[src/rtl/fp_add_pipe_if.sv]
// fp_add_pipe_if: operand/result handshake bundle for the FP adder
// slave = adder side, master = producer/consumer side
interface fp_add_pipe_if #(
  parameter int EW = 6,
  parameter int MW = 22,
  parameter int TW = 4
) ();
  logic          in_valid;
  logic          in_ready;
  logic          in_sub;
  logic          in_a_sgn;
  logic          in_b_sgn;
  logic [EW-1:0] in_a_exp;
  logic [EW-1:0] in_b_exp;
  logic [MW-1:0] in_a_man;
  logic [MW-1:0] in_b_man;
  logic [TW-1:0] in_tag;
  logic          out_valid;
  logic          out_ready;
  logic          out_sgn;
  logic [EW-1:0] out_exp;
  logic [MW-1:0] out_man;
  logic [TW-1:0] out_tag;
  logic          out_ovf;
  logic          ovf_sticky;
  logic          clr_sticky;

  modport slave (
    input  in_valid, in_sub,
    input  in_a_sgn, in_b_sgn,
    input  in_a_exp, in_b_exp,
    input  in_a_man, in_b_man,
    input  in_tag, out_ready,
    input  clr_sticky,
    output in_ready, out_valid,
    output out_sgn, out_exp,
    output out_man, out_tag,
    output out_ovf, ovf_sticky
  );

  modport master (
    output in_valid, in_sub,
    output in_a_sgn, in_b_sgn,
    output in_a_exp, in_b_exp,
    output in_a_man, in_b_man,
    output in_tag, out_ready,
    output clr_sticky,
    input  in_ready, out_valid,
    input  out_sgn, out_exp,
    input  out_man, out_tag,
    input  out_ovf, ovf_sticky
  );
endinterface

[src/rtl/fp_add_pipe.sv]
// fp_add_pipe: pipelined FP add/sub with valid/ready and tag
// capture, compare/swap, align, add, normalise; all stages move on adv
module fp_add_pipe #(
  parameter int EW = 6,
  parameter int MW = 22,
  parameter int TW = 4
) (
  input logic          clk,
  input logic          rst_n,
  fp_add_pipe_if.slave io
);

  typedef struct packed {
    logic          v;
    logic [TW-1:0] tag;
    logic          as;
    logic [EW-1:0] ae;
    logic [MW-1:0] am;
    logic          bs;
    logic [EW-1:0] be;
    logic [MW-1:0] bm;
  } cap_t;

  typedef struct packed {
    logic          v;
    logic [TW-1:0] tag;
    logic          byp;
    logic          sl;
    logic          ss;
    logic [EW-1:0] el;
    logic [MW-1:0] ml;
    logic [MW-1:0] ms;
    logic [EW:0]   d;
  } cmp_t;

  typedef struct packed {
    logic          v;
    logic [TW-1:0] tag;
    logic          byp;
    logic          sl;
    logic          ss;
    logic [EW-1:0] el;
    logic [MW-1:0] ml;
    logic [MW-1:0] ms;
  } aln_t;

  typedef struct packed {
    logic          v;
    logic [TW-1:0] tag;
    logic          byp;
    logic          sg;
    logic [EW-1:0] el;
    logic [MW:0]   m;
  } add_t;

  typedef struct packed {
    logic          v;
    logic [TW-1:0] tag;
    logic          sg;
    logic [EW-1:0] e;
    logic [MW-1:0] m;
    logic          ovf;
  } out_t;

  cap_t cap_q, cap_d;
  cmp_t s1_q, s1_d;
  aln_t s2_q, s2_d;
  add_t s3_q, s3_d;
  out_t out_q, out_d;
  logic sticky_q, sticky_d;
  logic adv;

  assign adv         = !out_q.v | io.out_ready;
  assign io.in_ready = adv;

  assign io.out_valid  = out_q.v;
  assign io.out_sgn    = out_q.sg;
  assign io.out_exp    = out_q.e;
  assign io.out_man    = out_q.m;
  assign io.out_tag    = out_q.tag;
  assign io.out_ovf    = out_q.ovf;
  assign io.ovf_sticky = sticky_q;

  always_comb begin
    cap_d     = '0;
    cap_d.v   = io.in_valid;
    cap_d.tag = io.in_tag;
    cap_d.as  = io.in_a_sgn;
    cap_d.ae  = io.in_a_exp;
    cap_d.am  = io.in_a_man;
    cap_d.bs  = io.in_b_sgn ^ io.in_sub;
    cap_d.be  = io.in_b_exp;
    cap_d.bm  = io.in_b_man;
  end

  logic az, bz;
  assign az = (cap_q.am == '0);
  assign bz = (cap_q.bm == '0);

  always_comb begin
    s1_d     = '0;
    s1_d.v   = cap_q.v;
    s1_d.tag = cap_q.tag;
    if (az ^ bz) begin
      s1_d.byp = 1'b1;
      s1_d.sl  = az ? cap_q.bs : cap_q.as;
      s1_d.el  = az ? cap_q.be : cap_q.ae;
      s1_d.ml  = az ? cap_q.bm : cap_q.am;
    end else if (cap_q.be > cap_q.ae) begin
      s1_d.sl = cap_q.bs;
      s1_d.el = cap_q.be;
      s1_d.ml = cap_q.bm;
      s1_d.ss = cap_q.as;
      s1_d.ms = cap_q.am;
      s1_d.d  = {1'b0, cap_q.be} - {1'b0, cap_q.ae};
    end else begin
      s1_d.sl = cap_q.as;
      s1_d.el = cap_q.ae;
      s1_d.ml = cap_q.am;
      s1_d.ss = cap_q.bs;
      s1_d.ms = cap_q.bm;
      s1_d.d  = {1'b0, cap_q.ae} - {1'b0, cap_q.be};
    end
  end

  always_comb begin
    s2_d     = '0;
    s2_d.v   = s1_q.v;
    s2_d.tag = s1_q.tag;
    s2_d.byp = s1_q.byp;
    s2_d.sl  = s1_q.sl;
    s2_d.ss  = s1_q.ss;
    s2_d.el  = s1_q.el;
    s2_d.ml  = s1_q.ml;
    if (32'(s1_q.d) >= MW) s2_d.ms = '0;
    else                   s2_d.ms = s1_q.ms >> s1_q.d;
  end

  logic [MW+1:0] dif;
  assign dif = {2'b0, s2_q.ml} - {2'b0, s2_q.ms};

  always_comb begin
    s3_d     = '0;
    s3_d.v   = s2_q.v;
    s3_d.tag = s2_q.tag;
    s3_d.byp = s2_q.byp;
    s3_d.el  = s2_q.el;
    s3_d.sg  = s2_q.sl;
    if (s2_q.byp) begin
      s3_d.m = {1'b0, s2_q.ml};
    end else if (s2_q.sl == s2_q.ss) begin
      s3_d.m = {1'b0, s2_q.ml} + {1'b0, s2_q.ms};
    end else if (dif[MW+1]) begin
      s3_d.m  = {1'b0, s2_q.ms} - {1'b0, s2_q.ml};
      s3_d.sg = s2_q.ss;
    end else begin
      s3_d.m = dif[MW:0];
    end
  end

  int            lz;
  logic [EW-1:0] sh;

  // left shift is capped by the exponent so small results stay denormal
  always_comb begin
    lz = MW;
    for (int i = 0; i < MW; i++) begin
      if (s3_q.m[i]) lz = MW - 1 - i;
    end
    if ($unsigned(lz) < 32'(s3_q.el)) sh = EW'(lz);
    else                              sh = s3_q.el;
  end

  always_comb begin
    out_d     = '0;
    out_d.v   = s3_q.v;
    out_d.tag = s3_q.tag;
    if (s3_q.byp) begin
      out_d.sg = s3_q.sg;
      out_d.e  = s3_q.el;
      out_d.m  = s3_q.m[MW-1:0];
    end else if (s3_q.m == '0) begin
      out_d.sg = 1'b0;
    end else if (s3_q.m[MW]) begin
      out_d.sg = s3_q.sg;
      if (&s3_q.el) begin
        out_d.e   = '1;
        out_d.m   = '1;
        out_d.ovf = 1'b1;
      end else begin
        out_d.e = s3_q.el + 1'b1;
        out_d.m = s3_q.m[MW:1];
      end
    end else begin
      out_d.sg = s3_q.sg;
      out_d.e  = s3_q.el - sh;
      out_d.m  = s3_q.m[MW-1:0] << sh;
    end
  end

  always_comb begin
    sticky_d = sticky_q;
    if (io.clr_sticky) sticky_d = 1'b0;
    if (out_q.v && io.out_ready && out_q.ovf)
      sticky_d = 1'b1;
  end

  always_ff @(posedge clk or negedge rst_n) begin
    if (!rst_n) begin
      cap_q <= '0;
      s1_q  <= '0;
      s2_q  <= '0;
      s3_q  <= '0;
      out_q <= '0;
    end else if (adv) begin
      cap_q <= cap_d;
      s1_q  <= s1_d;
      s2_q  <= s2_d;
      s3_q  <= s3_d;
      out_q <= out_d;
    end
  end

  always_ff @(posedge clk or negedge rst_n) begin
    if (!rst_n) sticky_q <= 1'b0;
    else        sticky_q <= sticky_d;
  end

endmodule

[src/flat_wrapper.sv]
// flat-port wrapper written by rule: the top's interface ports become plain ports
module fp_add_pipe_flat 
#(
  parameter int EW = 6,
  parameter int MW = 22,
  parameter int TW = 4
)
  (clk, rst_n, io_in_valid, io_in_sub, io_in_a_sgn, io_in_b_sgn, io_in_a_exp, io_in_b_exp, io_in_a_man, io_in_b_man, io_in_tag, io_out_ready, io_clr_sticky, io_in_ready, io_out_valid, io_out_sgn, io_out_exp, io_out_man, io_out_tag, io_out_ovf, io_ovf_sticky);
  fp_add_pipe_if #(.EW(EW), .MW(MW), .TW(TW)) io_i ();
  input logic clk;
  input logic rst_n;
  input wire logic [$bits(io_i.in_valid)-1:0] io_in_valid;
  input wire logic [$bits(io_i.in_sub)-1:0] io_in_sub;
  input wire logic [$bits(io_i.in_a_sgn)-1:0] io_in_a_sgn;
  input wire logic [$bits(io_i.in_b_sgn)-1:0] io_in_b_sgn;
  input wire logic [$bits(io_i.in_a_exp)-1:0] io_in_a_exp;
  input wire logic [$bits(io_i.in_b_exp)-1:0] io_in_b_exp;
  input wire logic [$bits(io_i.in_a_man)-1:0] io_in_a_man;
  input wire logic [$bits(io_i.in_b_man)-1:0] io_in_b_man;
  input wire logic [$bits(io_i.in_tag)-1:0] io_in_tag;
  input wire logic [$bits(io_i.out_ready)-1:0] io_out_ready;
  input wire logic [$bits(io_i.clr_sticky)-1:0] io_clr_sticky;
  output wire logic [$bits(io_i.in_ready)-1:0] io_in_ready;
  output wire logic [$bits(io_i.out_valid)-1:0] io_out_valid;
  output wire logic [$bits(io_i.out_sgn)-1:0] io_out_sgn;
  output wire logic [$bits(io_i.out_exp)-1:0] io_out_exp;
  output wire logic [$bits(io_i.out_man)-1:0] io_out_man;
  output wire logic [$bits(io_i.out_tag)-1:0] io_out_tag;
  output wire logic [$bits(io_i.out_ovf)-1:0] io_out_ovf;
  output wire logic [$bits(io_i.ovf_sticky)-1:0] io_ovf_sticky;
  assign io_i.in_valid = io_in_valid;
  assign io_i.in_sub = io_in_sub;
  assign io_i.in_a_sgn = io_in_a_sgn;
  assign io_i.in_b_sgn = io_in_b_sgn;
  assign io_i.in_a_exp = io_in_a_exp;
  assign io_i.in_b_exp = io_in_b_exp;
  assign io_i.in_a_man = io_in_a_man;
  assign io_i.in_b_man = io_in_b_man;
  assign io_i.in_tag = io_in_tag;
  assign io_i.out_ready = io_out_ready;
  assign io_i.clr_sticky = io_clr_sticky;
  assign io_in_ready = io_i.in_ready;
  assign io_out_valid = io_i.out_valid;
  assign io_out_sgn = io_i.out_sgn;
  assign io_out_exp = io_i.out_exp;
  assign io_out_man = io_i.out_man;
  assign io_out_tag = io_i.out_tag;
  assign io_out_ovf = io_i.out_ovf;
  assign io_ovf_sticky = io_i.ovf_sticky;
  fp_add_pipe #(.EW(EW), .MW(MW), .TW(TW)) u_core (.clk(clk), .rst_n(rst_n), .io(io_i));
endmodule
[config.mk]
export PLATFORM = ihp-sg13g2
export DESIGN_NAME = fp_add_pipe_flat
export DESIGN_NICKNAME = d
export VERILOG_FILES = /design/src/rtl/fp_add_pipe_if.sv /design/src/rtl/fp_add_pipe.sv /design/src/flat_wrapper.sv
export SDC_FILE = /design/constraint.sdc
export NUM_CORES = 1
export LEC_CHECK = 0
export ABC_AREA = 1
export BUFFER_PORTS_ARGS = -buffer_cell sg13g2_buf_2
export CAP_MARGIN = 5
export CORE_MARGIN = 30
export CORE_UTILIZATION = 55
export CTS_CLUSTER_DIAMETER = 120
export CTS_CLUSTER_SIZE = 8
export DETAILED_ROUTE_END_ITERATION = 16
export PLACE_DENSITY_LB_ADDON = 0.05
export SLEW_MARGIN = 0
export SYNTH_ARGS = -nofsm -noshare
export SYNTH_HDL_FRONTEND = slang
export SYNTH_SLANG_ARGS = --single-unit
export TNS_END_PERCENT = 100
[constraint.sdc]
create_clock -name clk -period 4.2 [get_ports clk]
set_clock_uncertainty 0.05 [all_clocks]
set_input_delay 0.84 -clock clk [delete_from_list [all_inputs] [get_ports clk]]
set_output_delay 0.84 -clock clk [all_outputs]
set_load 0.1 [all_outputs]
# Word level (Yosys, flattened, before mapping)
# Index checks and enable logic that the tools add are counted.
[word_totals] reg_bits=258 wordCells=111
[op_classes] add_sub_neg=7 order_cmp=3 eq_ne=1 n_shift=2 n_mux=49 bitwise_logic=3 reduce_logical=8
[ops] operator="$mux 29" count=3
[ops] operator="$mux 28" count=3
[ops] operator="$mux 5" count=16
[ops] operator="$mux 23" count=3
[ops] operator="$mux 59" count=1
[ops] operator="$sub 22x22->23" count=2
[ops] operator="$logic_not 22->1" count=2
[ops] operator="$mux 22" count=2
[ops] operator="$add 22x22->23" count=1
[ops] operator="$logic_not 23->1" count=1
[ops] operator="$shl 22x6->22" count=1
[ops] operator="$shr 22x7->22" count=1
[ops] operator="$sub 6x6->7" count=2
[ops] operator="$mux 1" count=13
[ops] operator="$mux 3" count=4
[ops] operator="$mux 6" count=2
[ops] operator="$ge 7x5->1 const B" count=1
[ops] operator="$add 6x1->6 const B" count=1
[ops] operator="$gt 6x6->1" count=1
[ops] operator="$lt 5x6->1" count=1
[ops] operator="$reduce_and 6->1" count=1
[ops] operator="$sub 6x6->6" count=1
[ops] operator="$mux 2" count=2
[ops] operator="$logic_and 1x1->1" count=2
[ops] operator="5 further kinds" count=6

# Longest topological paths before layout
# Gate-level depths: netlist (run 1).
[depth] depth_word=28 ltp_mapped=41

# Worst setup path before layout (run 1)
# Ideal clock, no wire load.
[synth_timing] path_type="input to output" start="input port io_out_ready" end="output port io_in_ready" arrival_time_ns=1.603 t_required_ns=3.310 path_slack_ns=1.707 stages=5 path_buffers=3 cell_sequence="nor2b_1 -> buf_1 -> inv_1 -> buf_8 -> buf_1"
[synth_between] elab_chain_cells=1
[synth_lines] element="start: declaration" line="flat_wrapper.sv:21" source="input wire logic [$bits(io_i.out_ready)-1:0] io_out_ready;"
[synth_lines] element="$or 1x1->1" line="fp_add_pipe.sv:73" source="assign adv = !out_q.v | io.out_ready;"
[synth_lines] element="end: declaration" line="flat_wrapper.sv:23" source="output wire logic [$bits(io_i.in_ready)-1:0] io_in_ready;"
# No other way between the ends.

# Final worst setup path (run 1)
[layout_timing] start="register u_core.s3_q[0] (netlist bit)" end="register u_core.out_q (netlist bit u_core.io.out_man[20])"
[layout_between] elab_chain_cells=28 elab_cells_between_ends=29 cone_classes="1 x order compare; 1 x shift; 26 x mux; 1 x reduce/logical"
[layout_lines] element="start: declaration" line="fp_add_pipe.sv:68" source="add_t s3_q, s3_d;"
[layout_lines] element="start signal: assignment" line="fp_add_pipe.sv:213" source="s3_q <= '0;"
[layout_lines] element="start signal: assignment" line="fp_add_pipe.sv:219" source="s3_q <= s3_d;"
[layout_lines] element="$mux 2 (2 in a row)" line="fp_add_pipe.sv:168" source="if (s3_q.m[i]) lz = MW - 1 - i;"
[layout_lines] element="$mux 3 (4 in a row)" line="fp_add_pipe.sv:168"
[layout_lines] element="$mux 5 (16 in a row)" line="fp_add_pipe.sv:168"
[layout_lines] element="$lt 5x6->1" line="fp_add_pipe.sv:170" source="if ($unsigned(lz) < 32'(s3_q.el)) sh = EW'(lz);"
[layout_lines] element="$mux 6" line="fp_add_pipe.sv:170"
[layout_lines] element="$shl 22x6->22" line="fp_add_pipe.sv:197" source="out_d.m = s3_q.m[MW-1:0] << sh;"
[layout_lines] element="$mux 28" line="fp_add_pipe.sv:184" source="end else if (s3_q.m[MW]) begin"
[layout_lines] element="$mux 29 *" line="fp_add_pipe.sv:182" source="end else if (s3_q.m == '0) begin"
[layout_lines] element="$mux 29 *" line="fp_add_pipe.sv:178" source="if (s3_q.byp) begin"
[layout_lines] element="end signal: assignment" line="fp_add_pipe.sv:220" source="out_q <= out_d;"
[layout_lines] element="end: declaration" line="fp_add_pipe.sv:69" source="out_t out_q, out_d;"
# Every way passes the cells marked *; elsewhere a longest branch is shown, timed or not.
# A chain may end at the register's enable or synchronous reset.

==> impl_metrics.yaml, run 1 <==
timing:
  drv_fanout: 0
  finalHoldWorstSlack_ns: 0.236
  hold_viol_final: 0
  final.setup.tns_ns: 0
  fin_ws_ns: 1.06
  slew_violations: 0
  period_share: 0.747
  maxSlewHeadroom: 0.783
  setup_viol: 0
  max_freq_mhz: 319
  worstMarginPinSlew_ns: 0.543
  fin_crit_ns: 3.14
  rsz0062_at_grt: "false"
synthesis:
  yosys-top-cells-count: "nand2_1, inv_1, dfrbpq_1"
  syn_area_mm2: 0.0300
  yosys.area.top_type: "dfrbpq_1"
  synth_area_leaders: "dfrbpq_1, a21oi_1, nand2_1, o21ai_1, nor2_1"
  syn-num-nets: 2272
  syn_area_per_cell_um2: 13.6
  syn-instance-count: 2204
  synth_seq_area_share: 0.420
  synth_cell_types: 38
  ys_seq_elements: 257
  synth_ff_type: "dfrbpq_1"
  yosysMostFrequentCell: "nand2_1"
  ys_warn_count: 1
  synth_top_area_frac: 0.420
layout:
  final_layout_size_suffix_gt1_frac: 0.128
  final_util: 0.605
  n_antenna_cell: 0
  final_nets: 2451
  area_growth_pct: 8.35
  fin_area_mm2: 0.0325
die:
  start_util: 0.559
  dieHeight_um: 294
  rows: 61
  coreArea_mm2: 0.0537
  die_w_um: 294
  io_pins: 105
  num_tap_cells: 0
  die-area_mm2: 0.0861
setup_path:
  critPathArrivalTime_ns: 3.28
  critPathMaxFanout: 8
  crit_slowest_cell: "o21ai_1"
  critPathRequiredTime_ns: 4.34
  slowest_delay_ns: 0.31
  crit_type: "reg -> reg"
  end_kind: "flip-flop"
  worstSetupStartpointType: "flip-flop"
  cpMostUsedCell: "nand3_1"
global_route:
  grt_pass1_vias: 15583
  grt_max_degree: 9
  grt_pass1_wl_mm: 99.6
  antenna_found_initial: 0
  grtUsageTotal: 0.0962
  overflow: 0
hold_path:
  hold_path.class: "reg -> reg"
placement:
  hpwlAfterDp_mm: 52.1
  placed_area_mm2: 0.0304
  port_buffers: 104
  place_ws_ns: 1.16
  gp_congestion: 0.573
clocking:
  clk_latency_ns: 0.31
  cts_tree: "done"
  postCtsSetupBuffers: 0
  post_cts_resized: 0
  ctsHoldBuffers: 0
  cts_max_path_buffers: 3
  h-tree-depth: 3
  cts_buffers: 42
  cts_sinks: 257
  clk_pin_slew_ns: 0.03
  clock-root-buffer: "buf_8"
drt:
  wl_metal2_mm: 30.6
  drt_pass1_iterations: 5
  drtIter0Drc: 792
  vias: 15247
  ant_nets: 0
  wl_per_cell_um: 26.7
  finalWirelength_mm: 63.8
  viasPerCell: 6.38
  drc: 0
  route.metal4.wl_mm: 3.57
  wl_metal3_mm: 29.5
job:
  max-cap-violations: 0
pwr:
  p_leak_uw: 1.50
  powerDensity_mw_per_mm2: 440
  peakVddDrop_mv: 9.60
run_status:
  status: "finished, final reports clean"
==> worst paths after layout <==
path	from	endpoint	slack [ns]	depth (start not counted)
max	u_core.s3_q[0]	u_core.io.out_man[20]	1.06	28
min	u_core.out_d[32]	u_core.out_d[32]	0.24	2
max reg2reg	u_core.s3_q[0]	u_core.io.out_man[20]	1.06	28
min reg2reg	u_core.out_d[32]	u_core.out_d[32]	0.24	2
max in group asynchronous	rst_n	u_core.s1_q[35]	2.33	5
min in group asynchronous	rst_n	u_core.s1_q[0]	0.93	2
==> metal layers <==
metal / track usage / vias to the layer above / part of all wire
Metal1: - / 7811 / -
Metal3: 0.162 / 453 / 0.46
Metal2: 0.222 / 6965 / 0.48
Metal4: 0.00661 / 18 / 0.056
Metal5: 0 / - / 0.00075
==> registers in the layout, summed over array words and instances (netlist names) <==
name	cells
u_core.io.out_valid	1
u_core.io.out_tag	4
u_core.io.out_sgn	1
u_core.io.ovf_sticky	1
u_core.io.out_ovf	1
u_core.s2_q	58
u_core.io.out_man	22
u_core.s3_q	31
u_core.s1_q	64
u_core.cap_q	63
u_core.out_d	5
u_core.io.out_exp	6
==> cell type report <==
cell class              count  area (um2)
repair buffers            291        2300
fillers                  2965       21200
clock buffers              50        2070
flip-flops and latches    257       12600
multi-input cells        1497       13800
inverters                 294        1720
clock inverters             1        7.26
==> logic make-up after synthesis <==
group           after synthesis  share of synthesized area
flops                       257                      0.420
buf+inv                     450                      0.120
xor+xnor                     27                     0.0131
simple gates                827                      0.227
compound gates              601                      0.195
mux                          42                     0.0254
==> report_power, final <==
group          switching [uW]  internal [uW]
Combinational            4410           2140
Sequential                611           4810
Clock                     753           1570
Total                    5770           8510
==> worst max-delay path: cells and delay by family (launching register included) <==
| kind | cells | cell delay (ns) |
|---|---|---|
| AND/OR/NAND/NOR | 20 | 1.50 |
| AO/OA/AOI/OAI | 4 | 0.58 |
| flip-flops | 1 | 0.27 |
| buffers and inverters | 4 | 0.61 |
==> per-stage QoR <==
stage	total power, uW	std cells
6_report	14300	2390
5_1_grt	15200	2390
4_1_cts	14200	2390
3_5_place_dp	11900	2339
3_3_place_gp	11800	2339
2_1_floorplan	10500	2204
==> placed cells by master, fill, tap and decap left out, types with 2 or more instances in the layout <==
| master | Yosys | layout |
|---|---|---|
| inv_2 | 22 | 23 |
| nor3_2 | 2 | 2 |
| nand2b_1 | 29 | 29 |
| nor3_1 | 10 | 10 |
| and3_1 | 3 | 3 |
| a22oi_1 | 106 | 106 |
| o21ai_1 | 209 | 209 |
| xnor2_1 | 21 | 21 |
| inv_4 | 7 | 7 |
| nand3_1 | 106 | 106 |
| and2_1 | 6 | 6 |
| inv_1 | 263 | 263 |
| mux2_1 | 42 | 42 |
| nor4_1 | 8 | 8 |
| xor2_1 | 6 | 6 |
| nor2b_1 | 7 | 7 |
| a21oi_2 | 12 | 12 |
| buf_2 | 8 | 104 |
| nand4_1 | 16 | 16 |
| a221oi_1 | 15 | 15 |
| nor2_2 | 19 | 19 |
| buf_16 | 4 | 41 |
| a21oi_1 | 247 | 247 |
| buf_8 | 21 | 9 |
| nor2_1 | 228 | 228 |
| buf_1 | 91 | 187 |
| a21o_1 | 11 | 11 |
| nand2b_2 | 2 | 2 |
| dfrbpq_1 | 257 | 257 |
| nand2_2 | 83 | 83 |
| nand3b_1 | 3 | 3 |
| nand2_1 | 304 | 304 |
(Power assumes the default switching activity.)
==> inputs of run 2 (changes only) <==
clock period = 2.8 ns   (was 4.2 ns; I/O delays follow)
==> run 2 against run 1 <==
Net effect:
- fmax up 18%
- critical endpoint is now u_core.io.out_man[8]
- sequential power is 49% higher
- final area increased by 2.8%
- cell count grew 3.1%
- critical path depth down 7
- setup slack worse by 0.92 ns
- critical path type unchanged
==> impl_metrics.yaml, run 2 (synthesis results as in run 1) <==
timing:
  maxSlewHeadroom: 0.789
  hold_viol_final: 0
  setup_viol: 0
  drv_fanout: 0
  worstMarginPinSlew_ns: 0.530
  period_share: 0.949
  fin_crit_ns: 2.66
  max_freq_mhz: 376
  rsz0062_at_grt: "true"
  slew_violations: 0
drt:
  wl_per_cell_um: 27.0
  drtIter0Drc: 945
  ant_nets: 0
  finalWirelength_mm: 66.6
  viasPerCell: 6.41
  route.metal4.wl_mm: 3.45
  drt_pass1_iterations: 5
  vias: 15792
  wl_metal2_mm: 32.1
  drc: 0
  wl_metal3_mm: 30.9
layout:
  largest_register_ffs: 64
  final_nets: 2526
  fin_area_mm2: 0.0334
  max_flop_register: "u_core.s1_q"
  reg_top3: "u_core.s1_q x64, u_core.cap_q x63, u_core.s2_q x58"
  nFillCells: 2956
  mostFrequentLayoutCells: "nand2_1, inv_1, dfrbpq_1, a21oi_1, buf_1"
  multi_input_area_mm2: 0.0139
  final_layout_size_suffix_gt1_frac: 0.148
  regArea_mm2: 0.0126
  final_common_cell: "nand2_1"
  area_growth_pct: 11.4
  fin_cells: 2465
  n_antenna_cell: 0
hold_path:
  worstHoldEndpoint: "u_core.s2_q[46]"
  hold_path.class: "reg -> reg"
  hp-start: "u_core.s2_q[46]"
  min_path_cells: 2
placement:
  hpwlAfterDp_mm: 53.7
  gp_congestion: 0.517
  dp.cells: 2380
  placed_area_mm2: 0.0308
  port_buffers: 104
global_route:
  overflow: 0
  antenna_found_initial: 0
  grtUsageTotal: 0.0986
  grt_max_degree: 9
  grt_pass1_wl_mm: 102
  grt_pass1_vias: 15683
die:
  die-area_mm2: 0.0861
  dieHeight_um: 294
  rows: 61
  coreArea_mm2: 0.0537
  io_pins: 105
  start_util: 0.559
  num_tap_cells: 0
  die_w_um: 294
setup_path:
  worstSetupStartpointType: "flip-flop"
  critPathMaxFanout: 8
  critPathArrivalTime_ns: 2.79
  reg2regPathDepth: 21
  critPathRequiredTime_ns: 2.93
  r2r-start: "u_core.s3_q[15]"
  end_kind: "flip-flop"
  r2r_slack_ns: 0.14
  timing.rr.end: "u_core.io.out_man[8]"
  crit_type: "reg -> reg"
clocking:
  cts_tree: "done"
  cts_sinks: 257
  clock-root-buffer: "buf_8"
  clk_pin_slew_ns: 0.03
  cts_max_path_buffers: 3
  clk_latency_ns: 0.31
  h-tree-depth: 3
  cts_buffers: 42
run_status:
  status: "finished, final reports clean"
pwr:
  power_uw: 22000
  powerDensity_mw_per_mm2: 658
  peakVddDrop_mv: 17.6
  p_leak_uw: 1.44
job:
  max-cap-violations: 0
-- run 2: cell count changes in the layout (fill, tap and decap cells not counted), sizes merged --
cell	change
buf	+75
-- run 2: final cells by class --
class	instances	share of cell area
Multi-Input combinational cell	1497	0.417
Inverter	294	0.0518
Timing Repair Buffer	366	0.0922
Clock inverter	1	0.000163
Clock buffer	50	0.0620
Sequential cell	257	0.377
-- run 2: metal layers --
layer / part of all wire / track usage
Metal2: 0.48 / 0.231
Metal5: 0.0012 / 0
Metal3: 0.46 / 0.167
Metal4: 0.052 / 0.00224
-- run 2: critical path: stages, from the launching register on --
cell	delay (ns)
dfrbpq_1	0.19
nor4_2	0.30
and2_1	0.20
nand2_2	0.09
inv_2	0.06
nor2_1	0.05
nor2_2	0.06
nand2_1	0.09
nor4_2	0.19
nand2_2	0.11
nand2_2	0.09
nand2_2	0.11
nand2_2	0.09
buf_8	0.10
buf_1	0.08
nand2_2	0.05
nand3_1	0.06
a21oi_1	0.07
a21o_1	0.14
o21ai_1	0.14
nand3_1	0.15
nand2_1	0.06
-- run 2: worst max path at each step --
stage | start | end | slack, ns | cells after the start
3_3_place_gp | u_core.s3_q[15] | u_core.io.out_man[8] | -0.09 | 20
2_1_floorplan | u_core.s3_q[0] | u_core.io.out_man[20] | 0.55 | 40
6_report | u_core.s3_q[15] | u_core.io.out_man[8] | 0.14 | 21
3_5_place_dp | u_core.s3_q[14] | u_core.io.out_man[19] | -0.11 | 23
4_1_cts | u_core.s3_q[3] | u_core.io.out_man[8] | 0.03 | 24
5_1_grt | u_core.s3_q[0] | u_core.io.out_man[8] | -0.06 | 35
-- run 2: where the power goes --
part           internal [uW]  total, uW  switching (uW)
Sequential              7220       8060             845
Clock                   2350       3490            1140
Combinational           3540      10400            6890
-- run 2: timing repair --
action / CTS / global route
setup buffers: 0 / 34
pin swaps: 0 / 27
hold buffers: 0 / 0
setup endpoints to repair: 19 / 41
gates resized for setup: 1 / 45
-- run 2: per-stage QoR --
stage          TNS [ns]  setup WS [ns]  hold WS, ns  utilization
2_1_floorplan         0          0.554        0.213            -
3_3_place_gp      -1.17        -0.0932        0.228        0.574
3_5_place_dp      -1.04         -0.107        0.232        0.574
4_1_cts               0         0.0279        0.240        0.613
5_1_grt          -0.345        -0.0617        0.253        0.622
6_report              0          0.143        0.237        0.622
==> inputs of run 3 (changes only) <==
ABC_AREA = 0   (was 1)
clock period = 3.3 ns   (was 2.8 ns; I/O delays follow)
==> run 3 against run 2 <==
Net effect:
- register-to-register slack better by 0.13 ns
- setup slack better by 0.13 ns
- non-clock buffer count is 15 lower
- count of clock-buffer cells in the layout stayed put
- combinational power is 10% lower
- first-iteration DRC count is 21% higher
- clock power is 16% lower
- via count is 1.6% higher
- largest cell class unchanged
==> impl_metrics.yaml, run 3 <==
layout:
  final_common_cell: "dfrbpq_1"
  max_flop_register: "u_core.s1_q"
  regArea_mm2: 0.0126
  largest_register_ffs: 64
  n_antenna_cell: 0
  nFillCells: 3147
  final_layout_size_suffix_gt1_frac: 0.0756
  final_nets: 2377
  mostFrequentLayoutCells: "dfrbpq_1, buf_1, o21ai_1, mux2_1, nand2_1"
  reg_top3: "u_core.s1_q x64, u_core.cap_q x63, u_core.s2_q x58"
  final_util: 0.598
  multi_input_area_mm2: 0.0170
  area_growth_pct: 8.18
clocking:
  ctsHoldBuffers: 0
  cts_max_path_buffers: 3
  clock-root-buffer: "buf_8"
  postCtsSetupBuffers: 0
  clk_pin_slew_ns: 0.03
  cts_sinks: 257
  clk_latency_ns: 0.31
  h-tree-depth: 3
  cts_tree: "done"
  cts_buffers: 42
  post_cts_resized: 0
placement:
  port_buffers: 104
  gp_congestion: 0.515
  hpwlAfterDp_mm: 57.1
synthesis:
  synth_top_area_frac: 0.389
  syn_area_per_cell_um2: 14.9
  synth_ff_type: "dfrbpq_1"
  syn-num-nets: 2247
  synth_cell_types: 36
  yosys-top-cells-count: "dfrbpq_1, o21ai_1, buf_1"
  ys_warn_count: 1
  yosysMostFrequentCell: "dfrbpq_1"
  yosys.area.top_type: "dfrbpq_1"
  synth_area_leaders: "dfrbpq_1, mux2_1, o21ai_1, buf_1, nand2_1"
  synth_seq_area_share: 0.389
  syn_area_mm2: 0.0324
  syn-instance-count: 2179
  ys_seq_elements: 257
die:
  dieHeight_um: 303
  rows: 64
  io_pins: 105
  die-area_mm2: 0.0916
  die_w_um: 303
  num_tap_cells: 0
  coreArea_mm2: 0.0586
  start_util: 0.552
drt:
  wl_per_cell_um: 30.5
  viasPerCell: 6.93
  route.metal4.wl_mm: 3.53
  ant_nets: 0
  wl_metal2_mm: 34.7
  drt_pass1_iterations: 5
  drtIter0Drc: 1142
  wl_metal3_mm: 32.4
  drc: 0
  vias: 16043
  finalWirelength_mm: 70.6
setup_path:
  worstSetupStartpointType: "flip-flop"
  critPathMaxFanout: 8
  crit_type: "reg -> reg"
  critPathArrivalTime_ns: 3.16
  critPathRequiredTime_ns: 3.44
  end_kind: "flip-flop"
pwr:
  p_leak_uw: 1.68
  peakVddDrop_mv: 9.96
  powerDensity_mw_per_mm2: 547
timing:
  max_freq_mhz: 331
  worstMarginPinSlew_ns: 0.529
  fin_crit_ns: 3.02
  maxSlewHeadroom: 0.789
  hold_viol_final: 0
  drv_fanout: 0
  slew_violations: 0
  final.setup.tns_ns: 0
  period_share: 0.916
  setup_viol: 0
  rsz0062_at_grt: "false"
global_route:
  grt_max_degree: 9
  overflow: 0
  grtUsageTotal: 0.0969
  grt_pass1_wl_mm: 108
  antenna_found_initial: 0
  grt_pass1_vias: 15999
hold_path:
  hold_path.class: "reg -> reg"
run_status:
  status: "finished, final reports clean"
job:
  max-cap-violations: 0
==> run 3: cell types whose count changed after synthesis, moves of 50 or more <==
| cell | before | now |
|---|---|---|
| nand2_2 | 83 | 2 |
| nor3_1 | 10 | 62 |
| mux2_1 | 42 | 210 |
| nor2_1 | 228 | 130 |
| nand2_1 | 304 | 191 |
| inv_1 | 263 | 122 |
| nand3_1 | 106 | 56 |
| a21oi_1 | 247 | 140 |
| buf_1 | 91 | 227 |
==> run 3: kinds of logic after synthesis <==
family          share of synthesized area
simple gates                        0.194
compound gates                      0.170
buf+inv                            0.0873
flops                               0.389
mux                                 0.141
xor+xnor                           0.0193
==> run 3: area by class of cell <==
type                    count  area share
clock buffers              50      0.0585
multi-input cells        1535       0.484
inverters                 122      0.0190
flip-flops and latches    257       0.359
repair buffers            351      0.0786
clock inverters             1    0.000311
==> run 3: worst paths after layout <==
path | depth (start not counted) | slack (ns) | to | startpoint
max | 13 | 0.28 | u_core.io.out_man[9] | u_core.s3_q[19]
min | 2 | 0.23 | u_core.s1_q[54] | u_core.s1_q[54]
max reg2reg | 13 | 0.28 | u_core.io.out_man[9] | u_core.s3_q[19]
min reg2reg | 2 | 0.23 | u_core.s1_q[54] | u_core.s1_q[54]
max in group asynchronous | 5 | 1.81 | u_core.cap_q[40] | rst_n
min in group asynchronous | 1 | 0.58 | u_core.s1_q[26] | rst_n
==> run 3: per-stage QoR <==
stage	power [uW]	setup slack [ns]	instances	hold WS, ns	instance area, um2
after floorplan	14100	0.836	2179	0.212	32400
after detailed placement	16200	0.359	2265	0.220	33000
after global routing	20200	0.0790	2316	0.240	35000
after global placement	16000	0.424	2265	0.220	33000
final	19200	0.277	2316	0.231	35000
after CTS	19100	0.352	2316	0.233	35000
==> run 3: power by group <==
group | internal [uW] | switching (uW)
Combinational | 3880 | 5480
Clock | 1980 | 956
Sequential | 6060 | 807
Total | 11900 | 7240
==> run 3: routing by layer <==
metal,share of wire,vias up,track usage
Metal5,0.00014,-,0
Metal1,-,8105,-
Metal4,0.050,2,0.00456
Metal2,0.49,7446,0.230
Metal3,0.46,490,0.161
==> run 3: worst max-delay path, cell delays in order, from the launching register on <==
cell	delay [ns]
dfrbpq_1	0.23
nor4_2	0.31
nand4_1	0.28
nand2_2	0.10
nand4_1	0.21
a21o_1	0.24
a221oi_1	0.33
buf_1	0.27
buf_2	0.20
mux4_1	0.30
nand2_1	0.07
o21ai_1	0.06
a221oi_1	0.15
o21ai_1	0.09
